<file path="src/rtl/ps2_cmd_arbiter.sv">
// Round-robin owner of the shared PS/2 transmitter for keyboard and mouse
// command requests.
//
// Ports:
//   CLOCK_50              system clock, rising edge
//   KEY                   asynchronous active-high reset
//   kb_req/kb_cmd         keyboard request level and command byte
//   kb_done/kb_err        keyboard completion pulses
//   ms_req/ms_cmd         mouse request level and command byte
//   ms_done/ms_err        mouse completion pulses
//   tx_start/tx_data      transmitter kick pulse and byte
//   tx_busy/tx_error      transmitter status
//   rx_valid/rx_data      received byte stream from the device
//   rx_pass               high when received bytes may reach the decoders
//   grant                 one-hot owner, bit0 keyboard, bit1 mouse
module ps2_cmd_arbiter #(
    parameter int ACK_TIMEOUT = 2500000,
    parameter int MAX_RETRY   = 2
) (
    input  logic       CLOCK_50,
    input  logic       KEY,
    input  logic       kb_req,
    input  logic [7:0] kb_cmd,
    output logic       kb_done,
    output logic       kb_err,
    input  logic       ms_req,
    input  logic [7:0] ms_cmd,
    output logic       ms_done,
    output logic       ms_err,
    output logic       tx_start,
    output logic [7:0] tx_data,
    input  logic       tx_busy,
    input  logic       tx_error,
    input  logic       rx_valid,
    input  logic [7:0] rx_data,
    output logic       rx_pass,
    output logic [1:0] grant
);

    typedef enum logic [2:0] {
        S_IDLE,
        S_SEND,
        S_WAIT_TX,
        S_WAIT_ACK,
        S_RESP
    } state_t;

    localparam logic [21:0] TO_LAST = 22'(ACK_TIMEOUT - 1);
    localparam logic [1:0]  RMAX    = 2'(MAX_RETRY);

    state_t      state, state_nx;
    logic [7:0]  cmd_q, cmd_nx;
    logic [1:0]  grant_q, grant_nx;
    logic [1:0]  retry_q, retry_nx;
    logic [21:0] cnt_q, cnt_nx;
    logic        first_q, first_nx;
    logic        last_ms_q, last_ms_nx;
    logic        done_nx, err_nx, fail;
    logic        pick_ms;
    logic        kb_done_q, kb_err_q, ms_done_q, ms_err_q;

    // Tie goes to whoever did not win last time.
    assign pick_ms = ms_req & (~kb_req | ~last_ms_q);

    always_comb begin
        state_nx   = state;
        cmd_nx     = cmd_q;
        grant_nx   = grant_q;
        retry_nx   = retry_q;
        cnt_nx     = cnt_q;
        first_nx   = first_q;
        last_ms_nx = last_ms_q;
        done_nx    = 1'b0;
        err_nx     = 1'b0;
        fail       = 1'b0;

        unique case (state)
            S_IDLE: begin
                if (kb_req || ms_req) begin
                    grant_nx   = pick_ms ? 2'b10 : 2'b01;
                    cmd_nx     = pick_ms ? ms_cmd : kb_cmd;
                    last_ms_nx = pick_ms;
                    retry_nx   = 2'd0;
                    state_nx   = S_SEND;
                end
            end
            S_SEND: begin
                first_nx = 1'b1;
                state_nx = S_WAIT_TX;
            end
            S_WAIT_TX: begin
                // busy only rises the cycle after tx_start, so the
                // first cycle here cannot be trusted
                first_nx = 1'b0;
                if (tx_error) begin
                    fail = 1'b1;
                end else if (!first_q && !tx_busy) begin
                    cnt_nx   = '0;
                    state_nx = S_WAIT_ACK;
                end
            end
            S_WAIT_ACK: begin
                if (cnt_q != '1) begin
                    cnt_nx = cnt_q + 22'd1;
                end
                // a received byte outranks a timeout in the same cycle
                if (rx_valid) begin
                    unique case (rx_data)
                        8'hFA:   done_nx = 1'b1;
                        8'hFE:   fail    = 1'b1;
                        8'hFC:   err_nx  = 1'b1;
                        default: ;
                    endcase
                end else if (cnt_q >= TO_LAST) begin
                    fail = 1'b1;
                end
            end
            S_RESP: begin
                state_nx = S_IDLE;
            end
            default: begin
                state_nx = S_IDLE;
            end
        endcase

        if (fail) begin
            if (retry_q < RMAX) begin
                retry_nx = retry_q + 2'd1;
                state_nx = S_SEND;
            end else begin
                err_nx = 1'b1;
            end
        end

        if (done_nx || err_nx) begin
            grant_nx = 2'b00;
            state_nx = S_RESP;
        end
    end

    always_ff @(posedge CLOCK_50 or posedge KEY) begin
        if (KEY) begin
            state     <= S_IDLE;
            cmd_q     <= 8'h00;
            grant_q   <= 2'b00;
            retry_q   <= 2'd0;
            cnt_q     <= '0;
            first_q   <= 1'b0;
            last_ms_q <= 1'b1;
            kb_done_q <= 1'b0;
            kb_err_q  <= 1'b0;
            ms_done_q <= 1'b0;
            ms_err_q  <= 1'b0;
        end else begin
            state     <= state_nx;
            cmd_q     <= cmd_nx;
            grant_q   <= grant_nx;
            retry_q   <= retry_nx;
            cnt_q     <= cnt_nx;
            first_q   <= first_nx;
            last_ms_q <= last_ms_nx;
            // owner is still in grant_q on the terminating cycle
            kb_done_q <= done_nx & grant_q[0];
            kb_err_q  <= err_nx  & grant_q[0];
            ms_done_q <= done_nx & grant_q[1];
            ms_err_q  <= err_nx  & grant_q[1];
        end
    end

    assign tx_start = (state == S_SEND);
    assign tx_data  = cmd_q;
    assign grant    = grant_q;
    assign rx_pass  = (state != S_WAIT_TX) && (state != S_WAIT_ACK);
    assign kb_done  = kb_done_q;
    assign kb_err   = kb_err_q;
    assign ms_done  = ms_done_q;
    assign ms_err   = ms_err_q;

endmodule

</file>
<file path="config.mk">
export PLATFORM = asap7
export DESIGN_NAME = ps2_cmd_arbiter
export DESIGN_NICKNAME = d
export VERILOG_FILES = /design/src/rtl/ps2_cmd_arbiter.sv
export SDC_FILE = /design/constraint.sdc
export NUM_CORES = 1
export LEC_CHECK = 0
export BUFFER_PORTS_ARGS = -buffer_cell BUFx4_ASAP7_75t_R
export CAP_MARGIN = 20
export CORE_UTILIZATION = 36
export CORNER = TC
export DETAILED_ROUTE_END_ITERATION = 8
export GPL_TIMING_DRIVEN = 0
export SETUP_SLACK_MARGIN = 15.0
export SLEW_MARGIN = 20
export SYNTH_ARGS = -nofsm -noshare
export SYNTH_HDL_FRONTEND = slang
export SYNTH_SLANG_ARGS = --single-unit
</file>
<file path="constraint.sdc">
# times in ps, capacitances in fF
create_clock -name CLOCK_50 -period 520 [get_ports CLOCK_50]
set_clock_uncertainty 15 [all_clocks]
set_input_delay 52 -clock CLOCK_50 [delete_from_list [all_inputs] [get_ports CLOCK_50]]
set_output_delay 52 -clock CLOCK_50 [all_outputs]
set_load 3 [all_outputs]
</file>
==> results.sh, run 1 <==
export IMPL_fp_dieArea_um2=150
export IMPL_cts_tree="built"
export IMPL_yosysUniqueCellTypes=26
export IMPL_dr_wl_m4_um=69
export IMPL_ctsRootBufferMaster="BUFx2"
export IMPL_required_ps=546
export IMPL_synth_top_area_cell="DFFASRHQNx1"
export IMPL_core_area_um2=102
export IMPL_drc=0
export IMPL_yosys_most_used_dff="DFFASRHQNx1"
export IMPL_ctsHoldBuffers=1
export IMPL_cts_buffers=5
export IMPL_p_leak_nw=35.6
export IMPL_post_drt_wl_per_cell_um=1.70
export IMPL_drv_cap=0
export IMPL_drt_iter0_drc=62
export IMPL_crit_end="cnt_q[12]"
export IMPL_critPathLaunch="cnt_q[2]"
export IMPL_fmax_mhz=2400
export IMPL_final_cell_area_um2=47.7
export IMPL_worstMarginPinSlew_ps=73.3
export IMPL_tns_ps=0
export IMPL_reg2reg_setup_slack_ps=104
export IMPL_grt_first_pass_wirelength_um=1290
export IMPL_io_buffers=46
export IMPL_r2r_cells=8
export IMPL_die_w_um=12.3
export IMPL_synth_common_cells="INVx1 (46), DFFASRHQNx1 (43), AO21x1 (23)"
export IMPL_firstDrtPassIters=4
export IMPL_syn_area_um2=37.9
export IMPL_setup_viol=0
export IMPL_io_pins=47
export IMPL_place_hpwl_um=596
export IMPL_grt_start_max_net_pins=17
export IMPL_synth_cells=281
export IMPL_critPathKind="register to register"
export IMPL_grt_ovfl_total=0
export IMPL_final_net_count=410
export IMPL_ys_warn_count=1
export IMPL_fin_crit_sh_pct=80.1
export IMPL_reg2reg_to="cnt_q[12]"
export IMPL_synth_area_leaders="DFFASRHQNx1 (43%), AO21x1 (5.3%), INVx1 (5.3%), OA211x2 (4.6%), OA21x2 (4.6%)"
export IMPL_fin_crit_ps=416
export IMPL_r2r_start="cnt_q[2]"
export IMPL_place_gp_congestion=0.511
export IMPL_slew_viol_final=0
export IMPL_worstSetupEndpointType="register"
export IMPL_cp_arrival_ps=443
export IMPL_htreeDepth=2
export IMPL_rsz0062_at_grt="no"
export IMPL_num_rows=37
export IMPL_relSlewSlack_pct=77.1
export IMPL_p_per_area_nw_per_um2=8490
export IMPL_cts_num_sinks=43
export IMPL_grt_util_all_layers_pct=6.54
export IMPL_diodes=0
export IMPL_fillCellCount=543
export IMPL_finalPower_uw=405
export IMPL_cts_setup_buffers=0
export IMPL_cp_max_fo=10
export IMPL_routed_via_density=6.44
export IMPL_num_vias=2922
export IMPL_critPathLaunchType="register"
export IMPL_clkLatencyLatePin_ps=57
export IMPL_finalHoldViolCount=0
export IMPL_async_flop_share_pct=100
export IMPL_fp_dieH_um=12.3
export IMPL_hold_path_class="input pin to async pin"
export IMPL_peakVddDrop_v=0.00322
export IMPL_grt_pass1_vias=2734
export IMPL_ant_nets=0
export IMPL_area_delta_synth_final_pct=26.0
export IMPL_status="completed"
export IMPL_wl_um=774
export IMPL_path_clk_slew_ps=40
export IMPL_synth_seq_cells=43
export IMPL_cts_path_max_buffers=2
export IMPL_start_util_pct=37.1
export IMPL_yosysMostFrequentCell="INVx1"
export IMPL_post_cts_resized=0
export IMPL_placed_cell_area_um2=46.9
export IMPL_wl_m2_um=317
export IMPL_avgSynthCellArea_um2=0.135
export IMPL_dr_wl_m3_um=365
export IMPL_ys_seq_area_share_pct=43.0
export IMPL_drive_gt1_share_pct=32.9
export IMPL_yosysTopAreaCellShare_pct=43.0
[where the power goes]
group / internal [mW] / total (mW) / switching [mW]
registers: 0.108 / 0.132 / 0.0242
logic: 0.105 / 0.219 / 0.114
clock network: 0.0206 / 0.0538 / 0.0332
total: 0.234 / 0.405 / 0.171
[layout make-up]
type / instances / area (µm²) / area share, %
buffer: 13 / 1.01 / 2.11
clock buffer: 7 / 0.642 / 1.34
clock inverter: 1 / 0.0875 / 0.183
inverter: 46 / 2.03 / 4.25
multi-input combinational: 178 / 18.5 / 38.8
sequential: 43 / 16.3 / 34.2
tap: 74 / 2.16 / 4.52
tie: 43 / 1.88 / 3.94
timing repair buffer: 49 / 5.12 / 10.7
[cells by family after synthesis]
group                  count (synthesis)  share of synthesized area (%)
AOI/OAI and AO/OA                     98                           29.3
buffers and inverters                 59                           7.97
DFF                                   43                           43.0
other                                  1                          0.116
and+or+nand+nor                       80                           19.6
[worst min path at each step]
stage	from	endpoint	cells past startpoint
after detailed placement	retry_q[0]	retry_q[1]	1
after CTS	KEY	tx_data[3]	3
after global routing	KEY	tx_data[3]	3
final	KEY	tx_data[3]	3
after global placement	tx_data[0]	tx_data[0]	1
after floorplan	retry_q[0]	retry_q[1]	1
[cell usage in the layout (no fill, tap or decap)]
master	n
BUFx6f	1
BUFx4	46
INVx4	1
DFFASRHQNx1	43
OR5x1	4
BUFx2	16
AND4x1	9
NOR2x1	9
AO32x1	8
OAI21x1	14
INVx2	1
INVx1	45
BUFx3	4
AND2x2	4
OA21x2	17
OR3x1	7
AOI21x1	11
AND5x1	3
AND3x1	7
OR2x2	16
AOI211x1	4
OR4x1	5
OA211x2	15
AO211x2	2
AO221x1	1
AO21x1	23
AOI22x1	2
TIEHIx1	43
NAND2x1	16
OAI22x1	1
BUFx10	2
[per-stage QoR]
stage,hold slack (ps),instances,setup WS (ps),utilization (%)
global placement,42.3,443,113,45.7
floorplan,40.7,323,136,-
finish,9.08,454,104,46.8
detailed placement,43.0,445,112,46.0
CTS,8.59,454,106,46.8
global route,5.35,454,90.5,46.8
[registers in the layout (all words and copies together), names as in the netlist]
signal and count:
kb_err 1, ms_done 1, kb_done 1, first_q 1
last_ms_q 1, grant 2, ms_err 1, cnt_q 22
state 3, retry_q 2, tx_data 8
[per-layer routing]
metal / vias up / part of all wire (%) / track usage [%]
M6: 0 / 0 / 0
M2: 1611 / 41 / 15.6
M7: - / 0 / 0
M1: 1138 / - / -
M3: 150 / 47 / 12.7
M4: 23 / 8.9 / 1.92
M5: 0 / 2.8 / 1.71
[critical path, cell delays in order, from the launching register on]
cell	delay (ps)
DFFASRHQNx1	85
OR5x1	69
OR4x1	58
OR4x1	41
BUFx3	27
OAI21x1	20
BUFx3	30
AO221x1	30
OA21x2	22
(Power assumes the default switching activity.)
==> run 2, diff against run 1 <==
ABC_AREA = 1   (was not set)
clock period = 387 ps   (was 520 ps; I/O delays follow)
==> run 2 against run 1 <==
  * Setup slack worse by 73 ps
  * Final area up 7.0%
  * Non-clock buffer count unchanged
  * Synthesized cell count up 10%
  * Final cell count up 8.1%
  * Critical path type unchanged
  * Utilization down 1.0 points
  * Largest cell class unchanged
  * Register-to-register slack worse by 73 ps
  * Sequential power up 62%
  * Die area up 6.4%
==> results.sh, run 2 <==
export IMPL_yosysMostFrequentCell="INVx1"
export IMPL_critPathLaunchType="register"
export IMPL_cpMaxStageDelayCell="DFFASRHQNx1"
export IMPL_drv_cap=0
export IMPL_final_cell_mix="INVx1 (58), BUFx4 (46), DFFASRHQNx1 (43), TIEHIx1 (43), NAND2x1 (30)"
export IMPL_fillCellCount=612
export IMPL_post_cts_resized=0
export IMPL_routed_via_density=5.78
export IMPL_yosys_most_used_dff="DFFASRHQNx1"
export IMPL_num_rows=39
export IMPL_core_area_um2=111
export IMPL_io_pins=47
export IMPL_ant_nets=0
export IMPL_synth_area_leaders="DFFASRHQNx1 (40%), OAI21x1 (6.9%), NAND3x1 (6.7%), NAND2x1 (6.4%), INVx1 (6.3%)"
export IMPL_io_buffers=46
export IMPL_placed_cell_area_um2=49.9
export IMPL_synth_seq_cells=43
export IMPL_synth_top_area_cell="DFFASRHQNx1"
export IMPL_yosysTopAreaCellShare_pct=40.0
export IMPL_hold_ws_ps=3.73
export IMPL_firstDrtPassIters=4
export IMPL_worstSetupEndpointType="register"
export IMPL_cts_path_max_buffers=2
export IMPL_hold_path_class="input pin to register"
export IMPL_grt_first_pass_wirelength_um=1260
export IMPL_place_hpwl_um=586
export IMPL_start_util_pct=36.6
export IMPL_p_leak_nw=36.8
export IMPL_finalPower_uw=641
export IMPL_avgSynthCellArea_um2=0.132
export IMPL_cp_max_fo=10
export IMPL_top_register="cnt_q"
export IMPL_drt_iter0_drc=97
export IMPL_yosysUniqueCellTypes=26
export IMPL_die_w_um=12.6
export IMPL_synth_common_cells="INVx1 (59), DFFASRHQNx1 (43), NAND2x1 (30)"
export IMPL_setup_viol=0
export IMPL_place_gp_congestion=0.529
export IMPL_drc=0
export IMPL_fmax_mhz=2810
export IMPL_final_cell_area_um2=51.0
export IMPL_area_delta_synth_final_pct=25.3
export IMPL_cp_arrival_ps=380
export IMPL_num_vias=2836
export IMPL_worstMarginPinSlew_ps=95.3
export IMPL_synth_cells=309
export IMPL_final_net_count=444
export IMPL_cts_num_sinks=43
export IMPL_cp_slowest_stage_delay_ps=85
export IMPL_path_clk_slew_ps=41
export IMPL_crit_buf_inv=2
export IMPL_wl_um=739
export IMPL_finalHoldViolCount=0
export IMPL_grt_start_max_net_pins=25
export IMPL_grt_util_all_layers_pct=5.96
export IMPL_grt_ovfl_total=0
export IMPL_ff_latch_area_um2=16.3
export IMPL_p_per_area_nw_per_um2=12600
export IMPL_multi_input_area_um2=21.1
export IMPL_fin_crit_ps=356
export IMPL_fin_crit_sh_pct=92.1
export IMPL_critPathKind="register to register"
export IMPL_fp_dieArea_um2=160
export IMPL_diodes=0
export IMPL_layout_commonest_cell="INVx1"
export IMPL_tns_ps=0
export IMPL_rsz0062_at_grt="no"
export IMPL_async_flop_share_pct=100
export IMPL_cts_buffers=5
export IMPL_crit_family="simple AND/OR/NAND/NOR gates"
export IMPL_ctsRootBufferMaster="BUFx2"
export IMPL_syn_area_um2=40.8
export IMPL_fin_cells=491
export IMPL_relSlewSlack_pct=70.2
export IMPL_ys_warn_count=1
export IMPL_htreeDepth=2
export IMPL_ys_seq_area_share_pct=40.0
export IMPL_grt_pass1_vias=2783
export IMPL_status="completed"
export IMPL_crit_chain="NOR2x2 > NAND3x2 > NOR2x2 > AND3x1 > BUFx6f > NAND3x2 > OAI21x1 > BUFx6f > NAND3x1 > NAND2x2"
export IMPL_clkLatencyLatePin_ps=56
export IMPL_slew_viol_final=0
export IMPL_peakVddDrop_v=0.00333
export IMPL_dp_cells=476
export IMPL_drive_gt1_share_pct=26.6
export IMPL_cts_tree="built"
export IMPL_required_ps=411
export IMPL_fp_dieH_um=12.6
export IMPL_largest_reg_flops=22
export IMPL_post_drt_wl_per_cell_um=1.51
-- run 2: cell count changes after synthesis, sizes merged, moves of 10 or more --
cell	change
NAND3	+19
OA211	-15
OAI21	+10
NAND2	+19
OR2	-15
INV	+14
AND2	+13
NOR2	+17
-- run 2: path summary, 6_finish.rpt --
path	start	to	slack, ps	cells after the start
setup reg to reg	cnt_q[0]	cnt_q[19]	31	10
hold reg to reg	cnt_q[2]	cnt_q[2]	39	1
min in group asynchronous	KEY	cnt_q[0]	4	3
setup / recovery	cnt_q[0]	cnt_q[19]	31	10
hold / removal	ms_cmd[0]	tx_data[0]	4	3
max in group asynchronous	KEY	last_ms_q	266	4
-- run 2: worst register-to-register path: cells and delay by family, from the launching register on --
family,cells,stage delay (ps)
and+or+nand+nor,7,142
DFF,1,85
buffers and inverters,2,62
AOI/OAI and AO/OA,1,35
-- run 2: cells by family (layout without fill, tap and decap cells) --
group           count (synthesis)  after routing  synth area share, %
simple gates                  124            124                 32.9
compound gates                 74             74                 18.9
buf+inv                        67            129                 8.09
flops                          43             43                 40.0
other cells                     1             43                0.107
-- run 2: cell type report --
cell class	instances	area share, %
Buffer	7	1.29
Tap cell	78	4.46
Clock inverter	1	0.143
Tie cell	43	3.68
Inverter	60	5.20
Timing Repair Buffer	55	11.1
Multi-Input combinational cell	198	41.4
Sequential cell	43	31.9
Clock buffer	6	0.857
-- run 2: power breakdown --
| part | leakage [nW] | switching [mW] | internal (mW) |
|---|---|---|---|
| clock | 0.486 | 0.0428 | 0.0168 |
| combinational | 29.4 | 0.209 | 0.159 |
| sequential | 6.89 | 0.0385 | 0.175 |
| total | 36.8 | 0.290 | 0.351 |
-- run 2: metrics by stage --
step / util, % / setup slack (ps)
floorplan: - / 49.2
global placement: 44.5 / 29.3
detailed placement: 44.8 / 25.2
CTS: 45.3 / 18.6
global route: 45.8 / 18.7
finish: 45.8 / 30.5
-- run 2: timing repair --
item	4_1_cts	5_1_grt
setup endpoints to repair	0	9
hold endpoints to repair	19	3
setup buffers	0	4
hold buffers	1	3
-- run 2: metal layers --
layer	up-vias	global-route usage, %	wire [µm]
M1	1147	-	-
M5	0	1.50	14
M7	-	0	0
M3	103	11.7	367
M6	0	0	0
M2	1567	13.1	291
M4	19	2.91	64
==> run 3, diff against run 2 <==
CORE_UTILIZATION = 58   (was 36)
PLACE_DENSITY = 0.82   (was not set)
==> run 3 against run 2 <==
  * Total power up 1.5%
  * Combinational power down 1%
  * Via count up 1.4%
  * Critical path depth down 2
  * Utilization up 29 points
  * First-iteration DRC count down 59%
  * Sequential power about the same
  * Setup slack worse by 3.0 ps
  * Die area down 33%
  * Register-to-register slack worse by 3 ps
  * Largest cell class unchanged
==> results.sh, run 3 (same netlist as run 2, synthesis figures left out) <==
export IMPL_required_ps=410
export IMPL_clkLatencyLatePin_ps=55
export IMPL_ant_nets=0
export IMPL_final_cell_mix="INVx1 (58), BUFx4 (46), DFFASRHQNx1 (43), TIEHIx1 (43), NAND2x1 (30)"
export IMPL_rsz0062_at_grt="no"
export IMPL_critPathLaunchType="register"
export IMPL_min_to="tx_data[5]"
export IMPL_worstHoldStart="ms_cmd[5]"
export IMPL_hold_path_class="input pin to register"
export IMPL_placed_cell_area_um2=49.4
export IMPL_firstDrtPassIters=4
export IMPL_ctsRootBufferMaster="BUFx2"
export IMPL_post_cts_resized=0
export IMPL_status="completed"
export IMPL_place_hpwl_um=568
export IMPL_path_common_cell="AND3x1"
export IMPL_io_pins=47
export IMPL_io_buffers=46
export IMPL_wl_m2_um=248
export IMPL_core_area_um2=67.4
export IMPL_grt_util_all_layers_pct=8.41
export IMPL_num_rows=30
export IMPL_relSlewSlack_pct=71.7
export IMPL_final_net_count=440
export IMPL_cts_num_sinks=43
export IMPL_path_clk_slew_ps=41
export IMPL_fillCellCount=348
export IMPL_fin_cells=470
export IMPL_post_drt_wl_per_cell_um=1.50
export IMPL_num_vias=2877
export IMPL_fmax_mhz=2780
export IMPL_r2r_start="cnt_q[16]"
export IMPL_fin_crit_ps=360
export IMPL_dr_wl_m3_um=361
export IMPL_area_delta_synth_final_pct=23.9
export IMPL_start_util_pct=60.5
export IMPL_cp_arrival_ps=383
export IMPL_cp_max_fo=10
export IMPL_worstMarginPinSlew_ps=90.6
export IMPL_drc=0
export IMPL_cpMaxStageDelayCell="DFFASRHQNx1"
export IMPL_crit_chain="NOR2x2 > AND3x1 > AND3x1 > NAND3x2 > OAI21x1 > BUFx6f > NAND3x1 > NAND2x2"
export IMPL_drive_gt1_share_pct=26.1
export IMPL_cp_slowest_stage_delay_ps=90
export IMPL_slew_viol_final=0
export IMPL_cts_tree="built"
export IMPL_reg2reg_to="cnt_q[8]"
export IMPL_r2r_cells=8
export IMPL_p_leak_nw=36.8
export IMPL_fp_dieH_um=10.4
export IMPL_top_register="cnt_q"
export IMPL_peakVddDrop_v=0.00284
export IMPL_critPathKind="register to register"
export IMPL_tns_ps=0
export IMPL_setup_viol=0
export IMPL_place_gp_congestion=0.553
export IMPL_final_cell_area_um2=50.5
export IMPL_grt_first_pass_wirelength_um=1200
export IMPL_layout_commonest_cell="INVx1"
export IMPL_wl_um=705
export IMPL_reg2reg_setup_slack_ps=27
export IMPL_grt_pass1_vias=2759
export IMPL_diodes=0
export IMPL_grt_ovfl_total=0
export IMPL_largest_reg_flops=22
export IMPL_fp_dieArea_um2=108
export IMPL_dp_cells=458
export IMPL_finalHoldViolCount=0
export IMPL_min_delay_path_depth=3
export IMPL_die_w_um=10.4
export IMPL_dr_wl_m4_um=78
export IMPL_p_per_area_nw_per_um2=12900
export IMPL_fin_crit_sh_pct=92.9
export IMPL_grt_start_max_net_pins=26
export IMPL_cts_path_max_buffers=2
export IMPL_routed_via_density=6.12
export IMPL_cts_buffers=5
export IMPL_drt_iter0_drc=40
export IMPL_worstSetupEndpointType="register"
export IMPL_htreeDepth=2
export IMPL_drv_cap=0
[run 3: report_power, final]
group	switching (mW)	leakage [nW]	internal, mW
clock	0.0430	0.921	0.0317
combinational	0.208	29.0	0.155
sequential	0.0380	6.89	0.175
total	0.289	36.8	0.361
[run 3: repair_timing]
item	in CTS	in global routing
setup buffers	0	2
hold endpoints to repair	18	1
setup endpoints to repair	0	6
hold buffers	1	1
[run 3: worst max-delay path, delay by kind of cell (launching register included)]
| family | cells | cell delay, ps |
|---|---|---|
| AOI/OAI and AO/OA | 1 | 42 |
| and+or+nand+nor | 6 | 150 |
| DFF | 1 | 90 |
| buffers and inverters | 1 | 39 |
[run 3: per-stage QoR]
step / hold WS [ps] / setup slack (ps) / power [mW] / util, %
2_1_floorplan: 39.7 / 49.2 / 0.502 / -
3_3_place_gp: 41.0 / 31.5 / 0.570 / 72.8
3_5_place_dp: 41.9 / 28.2 / 0.576 / 73.3
4_1_cts: 1.23 / 23.1 / 0.648 / 74.6
5_1_grt: 0.224 / 15.2 / 0.676 / 75.0
6_report: 1.98 / 27.5 / 0.651 / 75.0
[run 3: final cells by class]
cell class	count	area [µm²]	area share, %
clock buffers	7	0.714	1.41
well taps	60	1.75	3.47
clock inverters	1	0.0875	0.173
repair buffers	51	5.34	10.6
plain buffers	7	0.656	1.30
inverters	60	2.65	5.26
flip-flops and latches	43	16.3	32.3
multi-input cells	198	21.1	41.8
tie cells	43	1.88	3.73
[run 3: per-layer routing]
metal | track usage, % | vias up | part of all wire (%)
M1 | - | 1140 | -
M2 | 17.9 | 1564 | 35
M3 | 17.4 | 150 | 51
M4 | 3.64 | 23 | 11
M5 | 1.97 | 0 | 2.3
M6 | 0 | 0 | 0
M7 | 0 | - | 0
[run 3: worst max-delay path by stage]
stage                end  slack [ps]       from  cells past startpoint
2_1_floorplan  cnt_q[19]          49   cnt_q[0]                     10
3_3_place_gp   cnt_q[19]          32   cnt_q[0]                     10
3_5_place_dp   cnt_q[16]          28   cnt_q[0]                     10
4_1_cts        cnt_q[19]          23   cnt_q[0]                     10
5_1_grt        cnt_q[16]          15   cnt_q[3]                     10
6_report        cnt_q[8]          27  cnt_q[16]                      8
